### src/rtl/cpu_types_pkg.sv
// cpu_types_pkg: shared word, RAM handshake and memory-controller state types
// Exports word_t, ramstate_t (FREE/BUSY/ACCESS/ERROR), mcstate_t (IDLE/DGRANT/IGRANT/DLOCK).
package cpu_types_pkg;
  typedef logic [31:0] word_t;
  typedef enum logic [1:0] {FREE = 2'd0, BUSY = 2'd1, ACCESS = 2'd2, ERROR = 2'd3} ramstate_t;
  typedef enum logic [1:0] {IDLE = 2'd0, DGRANT = 2'd1, IGRANT = 2'd2, DLOCK = 2'd3} mcstate_t;
endpackage

### src/rtl/cache_mem_responder_timer.sv
// access_timer: saturating cycle counter with clear, enable and terminal-count flag
// Ports: CLK, nRST (async, active-low); clr_i zeroes the count, en_i advances it;
// tc_o is high while the count sits at MAX-1, i.e. during the MAX-th enabled cycle.
module access_timer #(
  parameter int MAX = 4
) (
  input  logic CLK,
  input  logic nRST,
  input  logic clr_i,
  input  logic en_i,
  output logic tc_o
);
  localparam int W = $clog2(MAX + 1);
  logic [W-1:0] cnt_q, cnt_d;
  assign tc_o  = cnt_q == W'(MAX - 1);
  assign cnt_d = clr_i ? '0 : (en_i && !tc_o) ? cnt_q + W'(1) : cnt_q;
  always_ff @(posedge CLK, negedge nRST)
    if (!nRST) cnt_q <= '0;
    else       cnt_q <= cnt_d;
endmodule

### src/rtl/cache_mem_responder.sv
// cache_mem_responder: arbitrates icache/dcache word requests onto one RAM port
// Ports: CLK, nRST (async, active-low); icache iREN/iaddr -> iwait/iload;
// dcache dREN/dWEN/daddr/dstore -> dwait/dload; RAM ramREN/ramWEN/ramaddr/ramstore
// driven only while granted, ramload/ramstate returned; mem_err sticky error flag.
module cache_mem_responder
  import cpu_types_pkg::*;
#(
  parameter int    LOCK_MAX = 4,
  parameter int    TIMEOUT  = 64,
  parameter word_t ERR_WORD = 32'hBAD1BAD1
) (
  input  logic        CLK,
  input  logic        nRST,
  input  logic        iREN,
  input  logic [31:0] iaddr,
  output logic        iwait,
  output logic [31:0] iload,
  input  logic        dREN,
  input  logic        dWEN,
  input  logic [31:0] daddr,
  input  logic [31:0] dstore,
  output logic        dwait,
  output logic [31:0] dload,
  output logic        ramREN,
  output logic        ramWEN,
  output logic [31:0] ramaddr,
  output logic [31:0] ramstore,
  input  logic [31:0] ramload,
  input  logic [1:0]  ramstate,
  output logic        mem_err
);
  mcstate_t state_q, state_d;
  logic mem_err_q;
  logic dreq, dg, ig, req, acc, done, fail, lock_tc, tmo_tc;
  word_t rdata;
  assign dreq  = dREN | dWEN;
  assign dg    = state_q == DGRANT;
  assign ig    = state_q == IGRANT;
  assign req   = dg ? dreq : ig & iREN;
  assign acc   = ramstate == ACCESS;
  // A withdrawn request never completes; timeout is treated exactly like ERROR.
  assign done  = req & (acc | ramstate == ERROR | tmo_tc);
  assign fail  = done & ~acc;
  assign rdata = acc ? ramload : ERR_WORD;
  always_comb begin
    state_d = state_q;
    case (state_q)
      IDLE:    state_d = dreq ? DGRANT : iREN ? IGRANT : IDLE;
      DGRANT:  state_d = (!dreq || fail) ? IDLE : acc ? (daddr[2] ? IDLE : DLOCK) : DGRANT;
      IGRANT:  state_d = (!iREN || done) ? IDLE : IGRANT;
      default: state_d = dreq ? DGRANT : lock_tc ? IDLE : DLOCK;
    endcase
  end
  // Timer restarts on every state change so each grant gets a fresh budget.
  access_timer #(.MAX(TIMEOUT)) u_tmo (
    .CLK(CLK), .nRST(nRST), .clr_i(state_d != state_q), .en_i(dg | ig), .tc_o(tmo_tc)
  );
  access_timer #(.MAX(LOCK_MAX)) u_lock (
    .CLK(CLK), .nRST(nRST), .clr_i(state_q != DLOCK), .en_i(state_q == DLOCK && !dreq), .tc_o(lock_tc)
  );
  always_ff @(posedge CLK, negedge nRST)
    if (!nRST) begin
      state_q   <= IDLE;
      mem_err_q <= 1'b0;
    end else begin
      state_q   <= state_d;
      mem_err_q <= mem_err_q | fail;
    end
  // Simultaneous dREN/dWEN is illegal; the write wins.
  assign ramWEN   = dg & dWEN;
  assign ramREN   = dg ? dREN & ~dWEN : ig & iREN;
  assign ramaddr  = dg ? daddr : ig ? iaddr : '0;
  assign ramstore = dg ? dstore : '0;
  assign dwait    = ~(dg & done);
  assign iwait    = ~(ig & done);
  assign dload    = (dg & done) ? rdata : '0;
  assign iload    = (ig & done) ? rdata : '0;
  assign mem_err  = mem_err_q;
endmodule

### config.mk
export PLATFORM = asap7
export DESIGN_NAME = cache_mem_responder
export DESIGN_NICKNAME = d
export VERILOG_FILES = /design/src/rtl/cpu_types_pkg.sv /design/src/rtl/cache_mem_responder_timer.sv /design/src/rtl/cache_mem_responder.sv
export SDC_FILE = /design/constraint.sdc
export NUM_CORES = 1
export LEC_CHECK = 0
export ABC_AREA = 1
export BUFFER_PORTS_ARGS = -buffer_cell BUFx4_ASAP7_75t_R
export CORE_MARGIN = 1
export CORE_UTILIZATION = 25
export CORNER = BC
export CTS_BUF_LIST = BUFx2_ASAP7_75t_R BUFx4_ASAP7_75t_R BUFx8_ASAP7_75t_R
export DETAILED_ROUTE_END_ITERATION = 7
export GPL_TIMING_DRIVEN = 0
export PLACE_DENSITY_LB_ADDON = 0.08
export REMOVE_ABC_BUFFERS = 1
export SYNTH_ARGS = -nofsm -noshare
export SYNTH_HDL_FRONTEND = slang
export SYNTH_SLANG_ARGS = --single-unit
### constraint.sdc
# times in ps, capacitances in fF
create_clock -name CLK -period 490 [get_ports CLK]
set_input_delay 73.5 -clock CLK [delete_from_list [all_inputs] [get_ports CLK]]
set_output_delay 73.5 -clock CLK [all_outputs]
set_load 2 [all_outputs]
* Word-level counts from Yosys, hierarchy flattened
Cells that the tools add are included.
** Word-level totals
- Bits in registers :: 13
- Input port bits :: 135
- Output and inout bits :: 133
- Word-level logic and storage cells :: 64
** Operators by class
- Add/subtract/negate cells :: 2
- Equal/unequal tests :: 9
- Multiplexer cells :: 21
- Bitwise logic cells :: 16
- Reductions and logical operators :: 12
** Operators with widths (count)
- $mux W32 :: 6
- $mux W2 :: 8
- $mux W7 :: 2
- $eq A2 B2 Y1 const B :: 4
- $add A7 B1 Y7 const B :: 1
- $and A1 B1 Y1 :: 7
- $eq A7 B6 Y1 const B :: 1
- $mux W3 :: 2
- $pmux W2 S3 :: 1
- $or A1 B1 Y1 :: 5
- $logic_not A1 Y1 :: 4
- $not A1 Y1 :: 4
- $reduce_bool A2 Y1 :: 2
- $add A3 B1 Y3 const B :: 1
- $eq A3 B2 Y1 const B :: 1
- $logic_and A1 B1 Y1 :: 3
- $eq A2 B1 Y1 const B :: 1
- $logic_not A2 Y1 :: 1
- $logic_or A1 B1 Y1 :: 2
- $mux W1 :: 2
- $ne A2 B2 Y1 :: 1
- $ne A2 B2 Y1 const B :: 1

* Depth between registers and ports, before layout
Gate-level depths: netlist of the first run.
- Depth after elaboration :: 10
- Gate-level depth with buffers :: 10
- Depth with buffers taken out :: 9

* Hierarchy
A second synthesis of the first run with hierarchy kept.
** Second synthesis, totals
- Cell total of the unflattened synthesis :: 285
- Area, all modules :: 33.388 sq um
** Modules (own cells, without submodules)
- cache_mem_responder :: times used 1, cells each 214, area each 23.532 sq um, seq. area each 1.137 sq um
- access_timer (u_tmo) :: times used 1, cells each 54, area each 7.217 sq um, seq. area each 2.654 sq um
- access_timer (u_lock) :: times used 1, cells each 17, area each 2.639 sq um, seq. area each 1.137 sq um

* Worst setup path after synthesis of the first run
Ideal clock, no wire load.
- Kind :: input to output
- Start point :: input port dWEN
- End point :: output port dload[15]
- Arrival time :: 200.7 ps
- Data required time :: 416.5 ps
- Setup slack :: 215.8 ps
- Stages :: 7
- Path buffers :: 1
- Path through :: NOR2x1 > INVx1 > NAND2x1 > NAND2x2 > AND3x2 > BUFx2 > OA21x2
** On the way
- Cells in the longest elaborated chain, start to end :: 5
** RTL lines
- start, declared :: RTL line cache_mem_responder.sv:19 : input logic dWEN,
- $or A1 B1 Y1 :: RTL line cache_mem_responder.sv:36 : assign dreq = dREN | dWEN;
- $mux W1 :: RTL line cache_mem_responder.sv:39 : assign req = dg ? dreq : ig & iREN;
- $and A1 B1 Y1 :: RTL line cache_mem_responder.sv:42 : assign done = req & (acc | ramstate == ERROR | tmo_tc);
- $and A1 B1 Y1 :: RTL line cache_mem_responder.sv:76 : assign dload = (dg & done) ? rdata : '0;
- $mux W32 :: RTL line cache_mem_responder.sv:76
- end, declared :: RTL line cache_mem_responder.sv:23 : output logic [31:0] dload,
Every way passes these cells.

* Worst setup path after layout of the first run
- Start point :: register state_q[1]
- End point :: output port dload[0]
** On the way
- Cells in the longest elaborated chain, start to end :: 6
- Elaborated cells between the ends (all ways) :: 7
- Those cells by class :: 2 x eq/ne; 2 x mux; 3 x bitwise
** RTL lines
- start, declared :: RTL line cache_mem_responder.sv:32 : mcstate_t state_q, state_d;
- start signal, assigned :: RTL line cache_mem_responder.sv:66 : state_q <= state_d;
- $eq A2 B2 Y1 :: RTL line cache_mem_responder.sv:38 : assign ig = state_q == IGRANT;
- $and A1 B1 Y1 :: RTL line cache_mem_responder.sv:39
- $mux W1 :: RTL line cache_mem_responder.sv:39
- $and A1 B1 Y1 :: RTL line cache_mem_responder.sv:42
- $and A1 B1 Y1 (*) :: RTL line cache_mem_responder.sv:76
- $mux W32 (*) :: RTL line cache_mem_responder.sv:76
Every way passes the cells marked *; elsewhere a longest branch is shown, timed or not.

==> results of run 1 <==
[power breakdown]
part | internal (mW) | total, mW | switching [mW]
Clock | 0.0172 | 0.0307 | 0.0134
Sequential | 0.0337 | 0.0472 | 0.0136
Combinational | 0.252 | 0.459 | 0.207
[layout make-up]
cell class | instances | area, um^2
Clock buffer | 4 | 0.379
Multi-Input combinational cell | 208 | 22.0
Sequential cell | 13 | 4.93
Tap cell | 80 | 2.33
Tie cell | 13 | 0.569
Inverter | 23 | 1.09
Timing Repair Buffer | 268 | 27.4
Fill cell | 648 | 59.1
[per-stage QoR]
stage	utilization (%)	hold slack, ps
2_1_floorplan	-	36.0
6_report	49.8	36.6
4_1_cts	49.8	37.2
3_5_place_dp	49.4	37.2
3_3_place_gp	49.4	37.3
5_1_grt	49.8	36.3
[cell usage in the layout (no fill, tap or decap), drive strengths merged]
master / netlist / final
AO21: 2 / 2
NOR3: 4 / 4
OR4: 1 / 1
TIEHI: 1 / 13
AO32: 1 / 1
AND3: 63 / 63
OA211: 1 / 1
NOR2: 28 / 28
OAI21: 5 / 5
XOR2: 2 / 2
AOI21: 4 / 4
NAND3: 5 / 5
OR2: 1 / 1
XNOR2: 3 / 3
BUF: 26 / 272
DFFASRHQN: 13 / 13
NAND2: 19 / 19
INV: 23 / 23
OA21: 37 / 37
AO22: 32 / 32
[routing by layer]
metal  global-route usage (%)  up-vias  share of wire (%)
M1                          -     1456                  -
M2                       19.1     1735                 33
M3                       18.1      314                 43
M4                       4.38      159                 14
M5                       4.35        0                 10
M6                          0        0                  0
M7                          0        -                  0
[cell families (layout without fill, tap and decap cells)]
logic type / after synthesis / count (layout)
xor+xnor: 5 / 5
compound gates: 82 / 82
flops: 13 / 13
simple gates: 121 / 121
other cells: 1 / 13
buf+inv: 49 / 295
[repair_timing]
item,CTS,global route
setup buffers,1,0
hold buffers,0,0
setup endpoints to repair,32,0
[registers in the layout, summed over array words and instances (netlist names)]
name and flops:
u_tmo.cnt_q 7, state_q 2, mem_err 1, u_lock.cnt_q 3
[worst max path at each step]
stage	startpoint	end	slack, ps	depth (start not counted)
after floorplan	state_q[1]$_DFF_PN0_	dload[10]	103	6
after global placement	state_q[1]$_DFF_PN0_	dload[19]	39	7
after detailed placement	state_q[1]$_DFF_PN0_	dload[2]	36	7
after CTS	state_q[1]$_DFF_PN0_	dload[2]	41	7
after global routing	state_q[1]$_DFF_PN0_	dload[0]	26	7
final	state_q[1]$_DFF_PN0_	dload[0]	40	7
[critical path: stages (launching register included)]
cell	delay (ps)
DFFASRHQNx1	91
INVx2	27
NOR2x1	58
NAND2x1	44
NAND2x2	14
AND3x2	41
OA21x2	27
BUFx4	21
==> impl_metrics.tcl, run 1 <==
set metrics [dict create \
    ys.flop_type "DFFASRHQNx1" \
    grt_overflow 0 \
    die_y_um 13.0 \
    grt_setup_unrepaired "no" \
    cp.arrival_ps 376 \
    finClkSkew_ps 1.53 \
    finalSetupTns_ps 0 \
    cts.sinks 13 \
    worst_hold_path_type "input port to async pin" \
    reg2regPathDepth 9 \
    crit_type "flip-flop to output pin" \
    total_leakage_power_nw 39.3 \
    fin_ws_ps 40.4 \
    slew_headroom_pct 31.7 \
    wl_m2_um 462 \
    synth_xor_area_share_pct 2.67 \
    synth_top_area_share_pct 17.7 \
    power.total_uw 537 \
    max_freq_mhz 2220 \
    cts_inserted_buffers 3 \
    die-area_um2 168 \
    post-place-cells 604 \
    root_buffer "BUFx4" \
    core-area_um2 118 \
    peakVddDrop_uv 3970 \
    path_clk_slew_ps 13 \
    hpwl_um 1160 \
    io_buffers 267 \
    final_max_slew_viol_count 0 \
    track_usage_pct 9.32 \
    grt_pass1_wl_um 1990 \
    drive_gt1_share_pct 62.0 \
    h-tree-depth 1 \
    routed_via_density 6.02 \
    initial_utilization_pct 25.5 \
    place.gp.congestion 0.538 \
    reg2reg_setup_slack_ps 157 \
    ios 268 \
    wl_m4_um 193 \
    yosys_warnings 1 \
    drt_wl_total_um 1390 \
    setup_violations 0 \
    async_reset_ff_share_pct 100 \
    synth_most_common_cell "AND3x1" \
    endpoint_kind "output pin" \
    place_area_um2 58.1 \
    synth_compound_area_share_pct 31.4 \
    die_w_um 13.0 \
    dr.first_iter.drc_count 64 \
    clockBufferDepth 2 \
    maxCapViolCount 0 \
    status "complete, no violations" \
    critPathRequiredTime_ps 417 \
    cts_resized 0 \
    synth_simple_gate_area_share_pct 39.0 \
    antenna_left 0 \
    fp-row-count 40 \
    final_hold_viol_count 0 \
    p_per_area_mw_per_mm2 9160 \
    fin_area_um2 58.7 \
    synth_cells 271 \
    wl_per_cell_um 2.29 \
    cts_tree "done" \
    synth_comb_area_leader "simple AND/OR/NAND/NOR gates" \
    reg2reg_from "state_q[1]$_DFF_PN0_" \
    final.min_clock_period_ps 450 \
    crit_path_start_kind "flip-flop" \
    synthTopCellsByCount "61 x AND3x1, 37 x OA21x2, 32 x AO22x1" \
    syn-cell-area_um2 30.1 \
    ys_seq_area_share_pct 16.4 \
    r2r_end "u_tmo.cnt_q[3]$_DFFE_PN0P_" \
    yosys_register_bits 13 \
    route.m3.wl_um 595 \
    ys_top_cells_by_area "AND3x1 18%, DFFASRHQNx1 16%, AO22x1 14%" \
    worst_pin_slew_ps 219 \
    preCtsSetupSlack_ps 35.5 \
    antenna_cells 0 \
    avgSynthCellArea_um2 0.111 \
    final.period_utilization_pct 91.7 \
    grt_max_degree 40 \
    fin_cells 609 \
    area_growth_pct 95.2 \
    grt_pass1_vias 3442 \
    drcViolationCount 0 \
    synth.distinct_cells 28 \
    num-nets-final 665 \
    drtPass1Iterations 3 \
    synthAdderAreaFrac_pct 0 \
    num_vias 3664 \
    clkLatencyLatePin_ps 37 \
    crit_fanout 35 \
    yosysTopAreaCell "AND3x1" \
]
No activity file was read; power rests on OpenSTA's default activity.
==> inputs of run 2 (changes only) <==
- CELL_PAD_IN_SITES_DETAIL_PLACEMENT: unset -> 0
- CELL_PAD_IN_SITES_GLOBAL_PLACEMENT: unset -> 1
==> impl_metrics.tcl, run 2 (synthesis results as in run 1) <==
set metrics [dict create \
    core-area_um2 118 \
    grt_pass1_vias 3403 \
    layout_common_cells "270 x BUFx4, 61 x AND3x1, 37 x OA21x2" \
    max_freq_mhz 2270 \
    antenna_left 0 \
    path_buf_inv 2 \
    track_usage_pct 8.95 \
    cp.arrival_ps 368 \
    maxCapViolCount 0 \
    grt_max_degree 40 \
    cts.sinks 13 \
    fp-row-count 40 \
    endpoint_kind "output pin" \
    area_growth_pct 95.2 \
    slew_headroom_pct 36.2 \
    status "complete, no violations" \
    die_w_um 13.0 \
    final_max_slew_viol_count 0 \
    final.min_clock_period_ps 441 \
    final.period_utilization_pct 90.0 \
    top_register "u_tmo.cnt_q" \
    critPathRequiredTime_ps 417 \
    crit_path_start_kind "flip-flop" \
    clockBufferDepth 2 \
    fin_cells 609 \
    top_regs "u_tmo.cnt_q x7, u_lock.cnt_q x3, state_q x2" \
    layout_commonest_cell "BUFx4" \
    path_delay_family "simple AND/OR/NAND/NOR gates" \
    cts_resized 0 \
    largest_register_ffs 7 \
    antenna_cells 0 \
    ios 268 \
    drt_wl_total_um 1340 \
    cpPeakStageDelay_ps 92 \
    hpwl_um 1120 \
    crit_chain "INVx2, NOR2x1, NAND2x1, NAND2x2, AND3x2, AND3x1, BUFx4" \
    ctsHoldBuffers 0 \
    drive_gt1_share_pct 62.0 \
    final_hold_viol_count 0 \
    fin_ws_ps 48.9 \
    grt_setup_unrepaired "no" \
    die-area_um2 168 \
    setup_violations 0 \
    path_clk_slew_ps 13 \
    cts_setup_buffers 0 \
    preCtsSetupSlack_ps 41.9 \
    clkLatencyLatePin_ps 36 \
    p_per_area_mw_per_mm2 9080 \
    drtPass1Iterations 2 \
    drcViolationCount 0 \
    io_buffers 267 \
    root_buffer "BUFx4" \
    routed_via_density 6.02 \
    finalSetupTns_ps 0 \
    grt_pass1_wl_um 1930 \
    finClkSkew_ps 1.52 \
    h-tree-depth 1 \
    num-nets-final 665 \
    worst_pin_slew_ps 204 \
    cts_inserted_buffers 3 \
    post-place-cells 604 \
    crit_fanout 35 \
    wl_per_cell_um 2.19 \
    num_vias 3665 \
    fillers 628 \
    crit_type "flip-flop to output pin" \
    die_y_um 13.0 \
    initial_utilization_pct 25.5 \
    worst_hold_path_type "input port to async pin" \
    place.gp.congestion 0.548 \
    slowest_stage "DFFASRHQNx1" \
    cts_tree "done" \
    grt_overflow 0 \
    total_leakage_power_nw 39.3 \
    dr.first_iter.drc_count 65 \
    peakVddDrop_uv 3840 \
]
run 2: metrics by stage:
stage               hold WS (ps)  util, %  power (mW)  instance area [um^2]
global route                37.4     49.8       0.554                  58.7
finish                      37.7     49.8       0.533                  58.7
floorplan                   36.0        -       0.285                  28.6
CTS                         37.8     49.7       0.538                  58.5
detailed placement          37.6     49.4       0.507                  58.1
global placement            37.4     49.4       0.507                  58.1
run 2: final cells by class:
cell class	instances	area, um^2	area share, %
well taps	80	2.33	3.98
repair buffers	268	27.4	46.7
inverters	23	1.09	1.86
tie cells	13	0.569	0.969
multi-input cells	208	22.0	37.5
clock buffers	4	0.379	0.646
flip-flops and latches	13	4.93	8.40
run 2: layer usage:
metal  GRT usage [%]  up-vias  routed length, um
M5              4.33        0                118
M1                 -     1456                  -
M6                 0        0                  0
M3              16.1      315                539
M2              18.1     1761                444
M4              5.84      133                233
M7                 0        -                  0
run 2: path summary, 6_finish.rpt:
| kind | from | end | slack (ps) | cells after the start |
|---|---|---|---|---|
| max in group asynchronous | nRST | u_tmo.cnt_q[6]$_DFFE_PN0P_ | 441 | 1 |
| worst max-delay path | state_q[1]$_DFF_PN0_ | dload[10] | 49 | 7 |
| min in group CLK | mem_err$_DFF_PN0_ | mem_err$_DFF_PN0_ | 38 | 1 |
| worst min-delay path | nRST | u_lock.cnt_q[2]$_DFFE_PN0P_ | 38 | 1 |
| worst max register to register | state_q[1]$_DFF_PN0_ | u_tmo.cnt_q[6]$_DFFE_PN0P_ | 168 | 9 |
| worst min register to register | mem_err$_DFF_PN0_ | mem_err$_DFF_PN0_ | 38 | 1 |
run 2: power breakdown:
part | switching (mW) | total (mW) | internal (mW) | leakage (nW)
clock network | 0.0132 | 0.0305 | 0.0172 | 0.272
registers | 0.0134 | 0.0470 | 0.0337 | 1.36
logic | 0.203 | 0.455 | 0.252 | 37.6
total | 0.230 | 0.533 | 0.303 | 39.3
==> inputs of run 3 (changes only) <==
--- a/config.mk
+++ b/config.mk
@@ -16,3 +16,3 @@
 export DETAILED_ROUTE_END_ITERATION = 7
-export GPL_TIMING_DRIVEN = 0
+export GPL_TIMING_DRIVEN = 1
 export PLACE_DENSITY_LB_ADDON = 0.08
--- a/constraint.sdc
+++ b/constraint.sdc
@@ -4,2 +4,2 @@
 set_output_delay 73.5 -clock CLK [all_outputs]
-set_load 2 [all_outputs]
+set_load 10 [all_outputs]
==> impl_metrics.tcl, run 3 (synthesis results as in run 1) <==
set metrics [dict create \
    layout_commonest_cell "BUFx4" \
    clkLatencyLatePin_ps 37 \
    grt_busiest_layer "M2" \
    die_y_um 13.0 \
    antenna_left 0 \
    setup_violations 0 \
    num-nets-final 666 \
    die-area_um2 168 \
    use_m4_pct 5.62 \
    drtPass1Iterations 2 \
    total_leakage_power_nw 39.2 \
    place_area_um2 58.3 \
    finalSetupTns_ps 0 \
    p_per_area_mw_per_mm2 13500 \
    crit_type "flip-flop to output pin" \
    core-area_um2 118 \
    endpoint_kind "output pin" \
    cts.sinks 13 \
    finClkSkew_ps 2.38 \
    top_register "u_tmo.cnt_q" \
    path_clk_slew_ps 14 \
    worst_pin_slew_ps 202 \
    area_growth_pct 95.2 \
    fin_area_um2 58.7 \
    fillers 660 \
    routed_via_density 6.13 \
    peakVddDrop_uv 7040 \
    cts_resized 0 \
    cts_setup_buffers 0 \
    wl_per_cell_um 2.22 \
    grt_overflow 0 \
    track_usage_pct 9.03 \
    io_buffers 267 \
    timing.hold.ws_ps 37.3 \
    num_vias 3742 \
    final.min_clock_period_ps 420 \
    grt_use_m2_pct 18.4 \
    grt_pass1_wl_um 1940 \
    slew_headroom_pct 36.9 \
    die_w_um 13.0 \
    grt_max_degree 40 \
    drcViolationCount 0 \
    fp-row-count 40 \
    use_m3_pct 17.1 \
    final_hold_viol_count 0 \
    maxCapViolCount 0 \
    h-tree-depth 1 \
    status "complete, no violations" \
    place.gp.congestion 0.560 \
    critPathRequiredTime_ps 417 \
    largest_register_ffs 7 \
    reg2reg_setup_slack_ps 204 \
    hpwl_um 1150 \
    clockBufferDepth 2 \
    critPathLaunch "state_q[0]$_DFF_PN0_" \
    initial_utilization_pct 25.5 \
    final_max_slew_viol_count 0 \
    final.period_utilization_pct 85.7 \
    cp.arrival_ps 347 \
    worst_hold_path_type "input port to async pin" \
    drt_wl_total_um 1350 \
    grt_setup_unrepaired "no" \
    root_buffer "BUFx4" \
    antenna_cells 0 \
    drive_gt1_share_pct 62.1 \
    ctsHoldBuffers 0 \
    dr.first_iter.drc_count 88 \
    max_freq_mhz 2380 \
    grt_pass1_vias 3481 \
    crit_path_end "dload[17]" \
    r2r_end "u_tmo.cnt_q[3]$_DFFE_PN0P_" \
    crit_path_start_kind "flip-flop" \
    cts_inserted_buffers 3 \
    top_regs "u_tmo.cnt_q x7, u_lock.cnt_q x3, state_q x2" \
    ios 268 \
    cts_tree "done" \
    reg2regPathDepth 9 \
    reg2reg_from "state_q[0]$_DFF_PN0_" \
    layout_common_cells "270 x BUFx4, 61 x AND3x1, 37 x OA21x2" \
    crit_fanout 36 \
]
-- run 3: cell types whose count changed in the layout (fill, tap and decap cells not counted), sizes merged --
cell	change
BUF	+1
-- run 3: how the worst min path moves through the flow --
stage	to	slack (ps)
after floorplan	mem_err$_DFF_PN0_	36
after global placement	mem_err$_DFF_PN0_	37
after detailed placement	mem_err$_DFF_PN0_	38
after CTS	state_q[0]$_DFF_PN0_	38
after global routing	u_lock.cnt_q[1]$_DFFE_PN0P_	38
final	u_lock.cnt_q[1]$_DFFE_PN0P_	37
-- run 3: stage by stage --
step | cells | setup slack, ps | util [%] | power (mW)
finish | 610 | 69.9 | 49.8 | 0.795
global route | 610 | 54.8 | 49.8 | 0.817
CTS | 610 | 74.1 | 49.8 | 0.800
detailed placement | 606 | 115 | 49.5 | 0.769
global placement | 606 | 122 | 49.5 | 0.770
floorplan | 257 | 80.4 | - | 0.543
-- run 3: worst max-delay path, stage by stage, from the launching register on --
cell         delay (ps)
DFFASRHQNx1          63
INVx4                31
NOR2x2               49
NAND2x2              18
NAND2x2              17
AND3x2               52
AND3x1               31
BUFx4                26
-- run 3: routing by layer --
layer | wire, um | vias to the layer above
M6 | 0 | 0
M5 | 97 | 0
M7 | 0 | -
M4 | 222 | 124
M1 | - | 1458
M2 | 452 | 1842
M3 | 580 | 318
-- run 3: power breakdown --
part	switching (mW)	leakage, nW	total (mW)	internal, mW
sequential	0.0116	1.36	0.0453	0.0337
clock	0.0134	0.272	0.0306	0.0172
combinational	0.462	37.6	0.719	0.257
total	0.487	39.2	0.795	0.308
-- run 3: cell type report --
| type | count | area, um^2 | share of cell area (%) |
|---|---|---|---|
| repair buffers | 269 | 27.4 | 46.7 |
| multi-input cells | 208 | 22.0 | 37.4 |
| flip-flops and latches | 13 | 4.93 | 8.40 |
| well taps | 80 | 2.33 | 3.97 |
| inverters | 23 | 1.09 | 1.86 |
| tie cells | 13 | 0.569 | 0.969 |
| clock buffers | 4 | 0.379 | 0.646 |
